## src/rtl/router_in_port.sv

```systemverilog
// Router ingress port: deserializes the 4-byte node->router transfer into a packet FIFO
// and presents the head packet over valid/ready. Optional framing checks: ROUTER_IN_PORT_ERRCHK_EN.
//
// state | meaning
// IDLE  | waiting for a header byte {src,dest}
// B1    | header captured, expecting data[23:16]
// B2    | expecting data[15:8]
// B3    | expecting data[7:0]; packet pushed on that byte
module router_in_port #(
    parameter int DEPTH   = 4,
    parameter int PORT_ID = 0
) (
    input  logic        clock,
    input  logic        reset,
    output logic        free_outbound,
    input  logic        put_outbound,
    input  logic [7:0]  payload_outbound,
    output logic [31:0] pkt_out,
    output logic        pkt_valid,
    input  logic        pkt_ready,
    output logic [3:0]  pkt_port,
    output logic        framing_err
);

    localparam int CW = $clog2(DEPTH + 1);
    localparam int PW = (DEPTH > 1) ? $clog2(DEPTH) : 1;
    localparam logic [CW-1:0] DEPTH_C  = CW'(DEPTH);
    localparam logic [PW-1:0] LAST_PTR = PW'(DEPTH - 1);

    typedef enum logic [1:0] {
        IDLE = 2'd0,
        B1   = 2'd1,
        B2   = 2'd2,
        B3   = 2'd3
    } rx_state_t;

    rx_state_t     state;
    rx_state_t     next_state;
    logic [7:0]    hdr_q;
    logic [7:0]    data_hi_q;
    logic [7:0]    data_mid_q;
    logic [31:0]   mem [DEPTH];
    logic [PW-1:0] wr_ptr;
    logic [PW-1:0] rd_ptr;
    logic [PW-1:0] rd_ptr_next;
    logic [CW-1:0] count;
    logic [CW-1:0] count_next;
    logic          push;
    logic          pop;
    logic          free_next;
    logic [31:0]   rx_pkt;
`ifdef ROUTER_IN_PORT_ERRCHK_EN
    logic          err_next;
`endif

    function automatic logic [PW-1:0] ptr_inc(input logic [PW-1:0] p);
        return (p == LAST_PTR) ? '0 : p + 1'b1;
    endfunction

    assign pkt_valid   = (count != '0);
    assign pop         = pkt_valid && pkt_ready;
    assign rx_pkt      = {hdr_q, data_hi_q, data_mid_q, payload_outbound};
    assign pkt_port    = 4'(PORT_ID);
    assign count_next  = count + CW'(push) - CW'(pop);
    assign rd_ptr_next = pop ? ptr_inc(rd_ptr) : rd_ptr;
    assign free_next   = (next_state == IDLE) && (count_next < DEPTH_C);

    always_comb begin
        next_state = state;
        push       = 1'b0;
`ifdef ROUTER_IN_PORT_ERRCHK_EN
        err_next   = 1'b0;
`endif
        case (state)
            IDLE: begin
                if (put_outbound && free_outbound) next_state = B1;
`ifdef ROUTER_IN_PORT_ERRCHK_EN
                else if (put_outbound) err_next = 1'b1;
`endif
            end
            B1: begin
                if (put_outbound) next_state = B2;
`ifdef ROUTER_IN_PORT_ERRCHK_EN
                else begin
                    next_state = IDLE;
                    err_next   = 1'b1;
                end
`endif
            end
            B2: begin
                if (put_outbound) next_state = B3;
`ifdef ROUTER_IN_PORT_ERRCHK_EN
                else begin
                    next_state = IDLE;
                    err_next   = 1'b1;
                end
`endif
            end
            B3: begin
                if (put_outbound) begin
                    next_state = IDLE;
                    push       = 1'b1;
                end
`ifdef ROUTER_IN_PORT_ERRCHK_EN
                else begin
                    next_state = IDLE;
                    err_next   = 1'b1;
                end
`endif
            end
            default: next_state = IDLE;
        endcase
    end

    always_ff @(posedge clock or posedge reset) begin
        if (reset) begin
            state         <= IDLE;
            hdr_q         <= '0;
            data_hi_q     <= '0;
            data_mid_q    <= '0;
            wr_ptr        <= '0;
            rd_ptr        <= '0;
            count         <= '0;
            free_outbound <= 1'b0;
            pkt_out       <= '0;
        end else begin
            state         <= next_state;
            count         <= count_next;
            rd_ptr        <= rd_ptr_next;
            free_outbound <= free_next;
            if (push) wr_ptr <= ptr_inc(wr_ptr);
            if (state == IDLE && put_outbound && free_outbound) hdr_q <= payload_outbound;
            if (state == B1 && put_outbound) data_hi_q  <= payload_outbound;
            if (state == B2 && put_outbound) data_mid_q <= payload_outbound;
            // Registered head: a packet pushed into an empty (or draining-to-empty) FIFO
            // is not in mem yet, so it is taken straight from the assembly bytes.
            if (count_next != '0) begin
                pkt_out <= (push && wr_ptr == rd_ptr_next) ? rx_pkt : mem[rd_ptr_next];
            end
        end
    end

    always_ff @(posedge clock) begin
        if (push) mem[wr_ptr] <= rx_pkt;
    end

`ifdef ROUTER_IN_PORT_ERRCHK_EN
    always_ff @(posedge clock or posedge reset) begin
        if (reset) framing_err <= 1'b0;
        else       framing_err <= err_next;
    end
`else
    assign framing_err = 1'b0;
`endif

endmodule

```

## config.mk

```make
export PLATFORM = asap7
export DESIGN_NAME = router_in_port
export DESIGN_NICKNAME = d
export VERILOG_FILES = /design/src/rtl/router_in_port.sv
export SDC_FILE = /design/constraint.sdc
export NUM_CORES = 1
export LEC_CHECK = 0
export BUFFER_PORTS_ARGS = -buffer_cell BUFx4_ASAP7_75t_R
export CAP_MARGIN = 40
export CORE_MARGIN = 1
export CORE_UTILIZATION = 60
export CORNER = TC
export DETAILED_ROUTE_END_ITERATION = 8
export PLACE_DENSITY = 0.81
export SYNTH_ARGS = -nofsm -noshare
export SYNTH_HDL_FRONTEND = slang
export SYNTH_SLANG_ARGS = --single-unit
```

## constraint.sdc

```tcl
# times in ps, capacitances in fF
create_clock -name clock -period 555 [get_ports clock]
set_clock_uncertainty 5 [all_clocks]
set_input_delay 111 -clock clock [delete_from_list [all_inputs] [get_ports clock]]
set_output_delay 111 -clock clock [all_outputs]
set_load 1 [all_outputs]
```

==> metrics, run 1 <==
Max-slew headroom=9.38%; routed wire length=roughly 3300 um; number of pins exceeding their max-slew limit in the final report=0; register-to-register path setup slack=102 ps; IR drop worst, VDD=5.36 mV; Total GRT Usage=12.4%; Reg2Reg Launch Point=count[0]; timing startpoint of the critical path=count[0]; DIE AREA=315 sq um; detailed-route via count=between 10,000 and 15,000; reported leakage power=about 0.13 uW; chip height=17.8 um; Crit path required time=612 ps; number of failing hold endpoints at the final stage=0; run status=completed; timing-limited maximum frequency=2210 MHz; master cell of the clock root buffer=BUFx4; Yosys top cell area share=about a quarter; routability congestion estimate=0.541; DR vias/cell=8.31; # IOs=51; number of nets in the final layout=1,185; global-route wire length before repair=between 5000 and 6000 um; unrepaired setup endpoints after global routing=false; worst reg2reg path endpoint=pkt_out[21]; data arrival time at the worst-slack endpoint=around 500 ps; post-route worst setup slack=102 ps; final period demand of the worst path=453 ps; number of search-and-repair iterations in the first detailed-routing pass=4; vias in the first global route=9,728; transition time at the pin with the least slew margin=290 ps; Ys Warns=1; Worst Reg2Reg Path Length in Cells=13; power density over the cells=16,200 mW/mm^2; synth unique cells=33; WS Path Type=flop to flop; number of hold-repair buffers added at the cts stage=0; starting utilization of the core area=just over 60%; post-synthesis to final-layout area growth=7.98%; library cell with the largest summed area after synthesis=DFFHQNx1; Critical Path End Type=flop; diodes inserted=0; number of gates given a new drive strength after cts=0; post-CTS setup repair buffer count=0; antenna-violating nets left=0; synthesized instance count=about 1,100; DRC violation count after routing=0; Max Buffers Root-to-Sink=2; pin count of the biggest net entering global routing=129; post-synth design cell area=149 sq um; DIE WIDTH=17.8 um; total of flip-flops plus latches after synthesis=between 150 and 200; highest fanout seen on the critical path=24; Core Footprint=246 sq um; number of buffers added on ports=45; Worst Hold Margin=27.8 ps; top library cells by usage in the layout, fill and taps aside=OR3x1, DFFHQNx1, AOI21x1; clock slew at reported path FFs=between 20 and 25 ps; most common library cell in the layout ignoring fill and taps=OR3x1; routed len/inst=2.51 um; final-layout setup total negative slack=0 ps; pre-CTS WS=52.4 ps; TritonCTS buffer count=17; min-delay worst type=primary input to async pin; htree depth=4; number of setup violations in the final report=0; total congestion overflow after global routing=0; top cells by area, synth=DFFHQNx1, DFFASRHQNx1, OR3x1, AOI21x1, BUFx2; mean instance size in the synthesized netlist=around 0.13 sq um; crit path to=pkt_out[21]; Skew-Pair Late Insertion Delay=87 ps; sequential area share after synthesis=41.9%; part of the cycle the worst path needs=between 80% and 90%; # Max-Cap Violations=0; clk sinks=194; share of final-layout standard cells stronger than drive strength 1=19.5%; half-perimeter wire length after detailed placement=roughly 1900 um; num rows=between 50 and 60; CTS tree=done; critical path startpoint category=flop; violation count after the first detailed-route iteration=194
-- routing by layer --
layer,vias to the layer above,routed length (um),track usage (%)
M6,0,0,0
M7,-,0,0
M1,3990,-,-
M5,0,39,1.94
M2,5882,1080,29.3
M3,875,1690,26.5
M4,59,460,2.50
-- cells by family after synthesis --
group | after synthesis | synth area share, %
adders and majority gates | 1 | 0.137
other | 2 | 0.0587
xor gates and xnor gates | 7 | 0.754
DFF | 194 | 41.9
and+or+nand+nor | 533 | 32.1
buffers and inverters | 164 | 7.40
AOI/OAI and AO/OA | 230 | 17.7
-- flip-flops by register name (all words and copies together) (netlist names) --
signal / flops
state: 2
free_outbound: 1
pkt_out: 32
data_mid_q: 8
wr_ptr: 2
count: 3
rd_ptr: 2
mem: 128
hdr_q: 8
data_hi_q: 8
-- worst max-delay path, cell delays in order (launching register included) --
cell,delay (ps)
DFFASRHQNx1,73
AND3x2,44
INVx5,13
AND2x2,25
NAND2x1,23
AOI21x1,20
FAx1,27
XOR2x2,30
XNOR2x2,37
NAND2x1,17
AOI21x1,14
BUFx3,41
AO21x1,36
OAI22x1,15
-- how the worst min path moves through the flow --
stage / to / slack, ps / cells after the start
2_1_floorplan: mem[0][11] / 48 / 1
3_3_place_gp: mem[2][26] / 49 / 1
3_5_place_dp: mem[0][29] / 50 / 1
4_1_cts: pkt_out[19] / 29 / 2
5_1_grt: pkt_out[15] / 24 / 2
6_report: pkt_out[19] / 28 / 2
-- synthesized netlist by cell type --
cell	count
OA31x2	1
BUFx6f	2
NAND2x2	1
NAND2x1	63
NOR2x1	3
FAx1	1
TIELOx1	1
AND2x2	51
AOI211x1	1
AND3x2	1
AO21x1	28
INVx5	1
OR2x2	2
BUFx3	12
DFFASRHQNx1	66
BUFx2	105
TIEHIx1	1
OA22x2	1
XNOR2x2	5
OAI21x1	11
NOR3x1	1
DFFHQNx1	128
OR3x2	1
XOR2x2	2
INVx1	44
AO211x2	1
AND4x2	1
OAI22x1	32
AND4x1	63
OR3x1	260
AOI21x1	98
OA21x2	57
AND3x1	86
-- cell type report --
type,count,area [sq um]
fill,1243,85.3
multi-input combinational,771,75.5
sequential,194,62.3
timing repair buffer,72,7.77
clock buffer,27,5.99
tap,116,3.38
tie,71,3.11
inverter,45,2.04
clock inverter,5,0.685
-- per-stage QoR --
step	total power (uW)	instance area [sq um]	utilization [%]	instances
after global routing	2680	161	65.4	1301
after detailed placement	2220	154	62.5	1268
after global placement	2200	154	62.5	1268
final	2610	161	65.4	1301
after CTS	2600	160	65.2	1300
after floorplan	2050	152	-	1200
-- power by group --
part           leakage, uW  switching (uW)  internal (uW)
clock network      0.00967             157            232
logic               0.0838             588            643
registers           0.0407             217            769
total                0.134             962           1640
Note: power is estimated with default switching activity, not from simulation.
==> run 2, diff against run 1 <==
==> constraint.sdc (replaced) <==
# times in ps, capacitances in fF
create_clock -name clock -period 430 [get_ports clock]
set_clock_uncertainty 5 [all_clocks]
set_input_delay 86 -clock clock [delete_from_list [all_inputs] [get_ports clock]]
set_output_delay 86 -clock clock [all_outputs]
set_load 1 [all_outputs]
==> run 2 against run 1 <==
The flow now finishes with violations (slew limit, setup timing). Sequential cell count unchanged. Clock power increased by 19%. Non-clock buffer count increased by 13. Count of clock-buffer cells in the layout decreased by 4. Worst setup slack got worse by 120 ps. Utilization increased by 0.42 points. Cell area increased by 0.64%. First-iteration DRC count increased by 11%. Critical path type unchanged. Highest routed layer unchanged.
==> metrics, run 2 (synthesized netlist as in run 1, its figures left out) <==
run status=complete, but fails checks; violated checks=slew limit, setup timing; Clock power frac=13.8%; diodes inserted=0; M3 Resource Use GR=~25%; vias in the first global route=approximately 9,600; Skew-Pair Late Insertion Delay=87 ps; number of setup violations in the final report=10; post-CTS setup repair buffer count=0; number of search-and-repair iterations in the first detailed-routing pass=4; top library cells by usage in the layout, fill and taps aside=OR3x1, DFFHQNx1, AOI21x1; chip height=between 15 and 20 um; Crit path required time=around 490 ps; Internal Dissipation=2100 uW; Critical Path End Type=flop; Max-slew headroom=-27.1%; part of the cycle the worst path needs=104%; buffering stage count on the worst path with inverters included=2; # IOs=51; cell with the largest stage delay on the worst path=OR3x1; post-synthesis to final-layout area growth=8.67%; reported leakage power=roughly 0.13 uW; routability congestion estimate=0.542; htree depth=4; critical path startpoint category=flop; most common library cell in the layout ignoring fill and taps=OR3x1; final-layout setup total negative slack=-90.7 ps; timing-limited maximum frequency=roughly 2200 MHz; number of flip-flops under the largest register name=128; WS Path Type=flop to flop; transition time at the pin with the least slew margin=407 ps; data arrival time at the worst-slack endpoint=just over 500 ps; cells along the critical path=AND3x4 > INVx5 > NAND2x2 > BUFx6f > OR3x1 > AND4x1 > AND3x1 > OAI22x1; master cell of the clock root buffer=BUFx4; TritonCTS buffer count=17; IR drop worst, VDD=6.46 mV; register-to-register path setup slack=-17 ps; clk sinks=194; DRC violation count after routing=0; Post-Place Cells=1,282; DR vias/cell=8.26; global routing's busiest layer=M2; CTS tree=done; kind of cell adding the most delay to the critical path=simple AND/OR/NAND/NOR gates; starting utilization of the core area=60.5%; half-perimeter wire length after detailed placement=1890 um; biggest regs=mem (128), pkt_out (32); DIE AREA=315 sq um; net switching share of the total power=a little under two fifths; num rows=58; net load switching power=1250 uW; violation count after the first detailed-route iteration=about 220; total congestion overflow after global routing=0; number of failing hold endpoints at the final stage=0; Max Buffers Root-to-Sink=2; min-delay worst type=primary input to flop; Core Footprint=between 200 and 250 sq um; number of hold-repair buffers added at the cts stage=0; number of pins exceeding their max-slew limit in the final report=between 50 and 60; number of nets in the final layout=about 1,200; number of gates given a new drive strength after cts=0; post-route worst setup slack=-16.7 ps; longest individual stage delay on the worst path=76 ps; share of final-layout standard cells stronger than drive strength 1=~20%; power share of the sequential group=37.7%; final period demand of the worst path=447 ps; unrepaired setup endpoints after global routing=false; pin count of the biggest net entering global routing=130; # Max-Cap Violations=0; clock slew at reported path FFs=19 ps; Cell Count, Final, Fillers Out=1,314; routed wire length=3170 um; M2 usage in global routing=28.6%; detailed-route via count=10,900; power density over the cells=20,700 mW/mm^2; global-route wire length before repair=4940 um; sum of internal, switching and leakage power=approximately 3400 uW; antenna-violating nets left=0; combinational fraction of design power=48.4%; DIE WIDTH=17.8 um; register name with the most flops=mem; global-route track usage on M4=2.38%; highest fanout seen on the critical path=~130; number of buffers added on ports=45; Total GRT Usage=approximately an eighth; routed len/inst=between 2 and 2.5 um
-- run 2: layout make-up --
| type | count | area (sq um) |
|---|---|---|
| Tie cell | 71 | 3.11 |
| Tap cell | 116 | 3.38 |
| Clock buffer | 23 | 4.90 |
| Inverter | 45 | 2.04 |
| Clock inverter | 9 | 1.57 |
| Multi-Input combinational cell | 771 | 75.7 |
| Sequential cell | 194 | 62.3 |
| Fill cell | 1256 | 84.2 |
| Timing Repair Buffer | 85 | 8.79 |
-- run 2: path summary, 6_finish.rpt --
| check | start | end | cells past startpoint |
|---|---|---|---|
| max in group asynchronous | reset | data_mid_q[1] | 3 |
| worst max-delay path | count[2] | pkt_out[25] | 8 |
| worst min-delay path | put_outbound | state[0] | 2 |
| min in group asynchronous | reset | pkt_out[20] | 3 |
| worst min register to register | mem[0][8] | mem[0][8] | 1 |
| worst max register to register | count[2] | pkt_out[25] | 8 |
-- run 2: stage by stage --
step	setup WS [ps]	util [%]	hold WS [ps]	instance area, sq um
3_3_place_gp	-1.56	63.1	49.3	155
5_1_grt	3.19	65.8	7.86	162
3_5_place_dp	-6.95	63.1	50.0	155
2_1_floorplan	-20.7	-	48.3	153
4_1_cts	20.2	65.8	12.0	162
6_report	-16.7	65.8	14.2	162
-- run 2: routing by layer --
layer	share of wire, %	routed length, um
M4	13	410
M2	34	1080
M6	0	0
M3	52	1630
M7	0	0
M5	1.4	45
-- run 2: power by group through the flow --
stage	registers, uW	logic (uW)	clock network (uW)
after global routing	1280	1690	478
after global placement	1280	1590	0
final	1260	1620	464
after floorplan	1240	1430	0
after detailed placement	1280	1610	0
after CTS	1260	1610	462
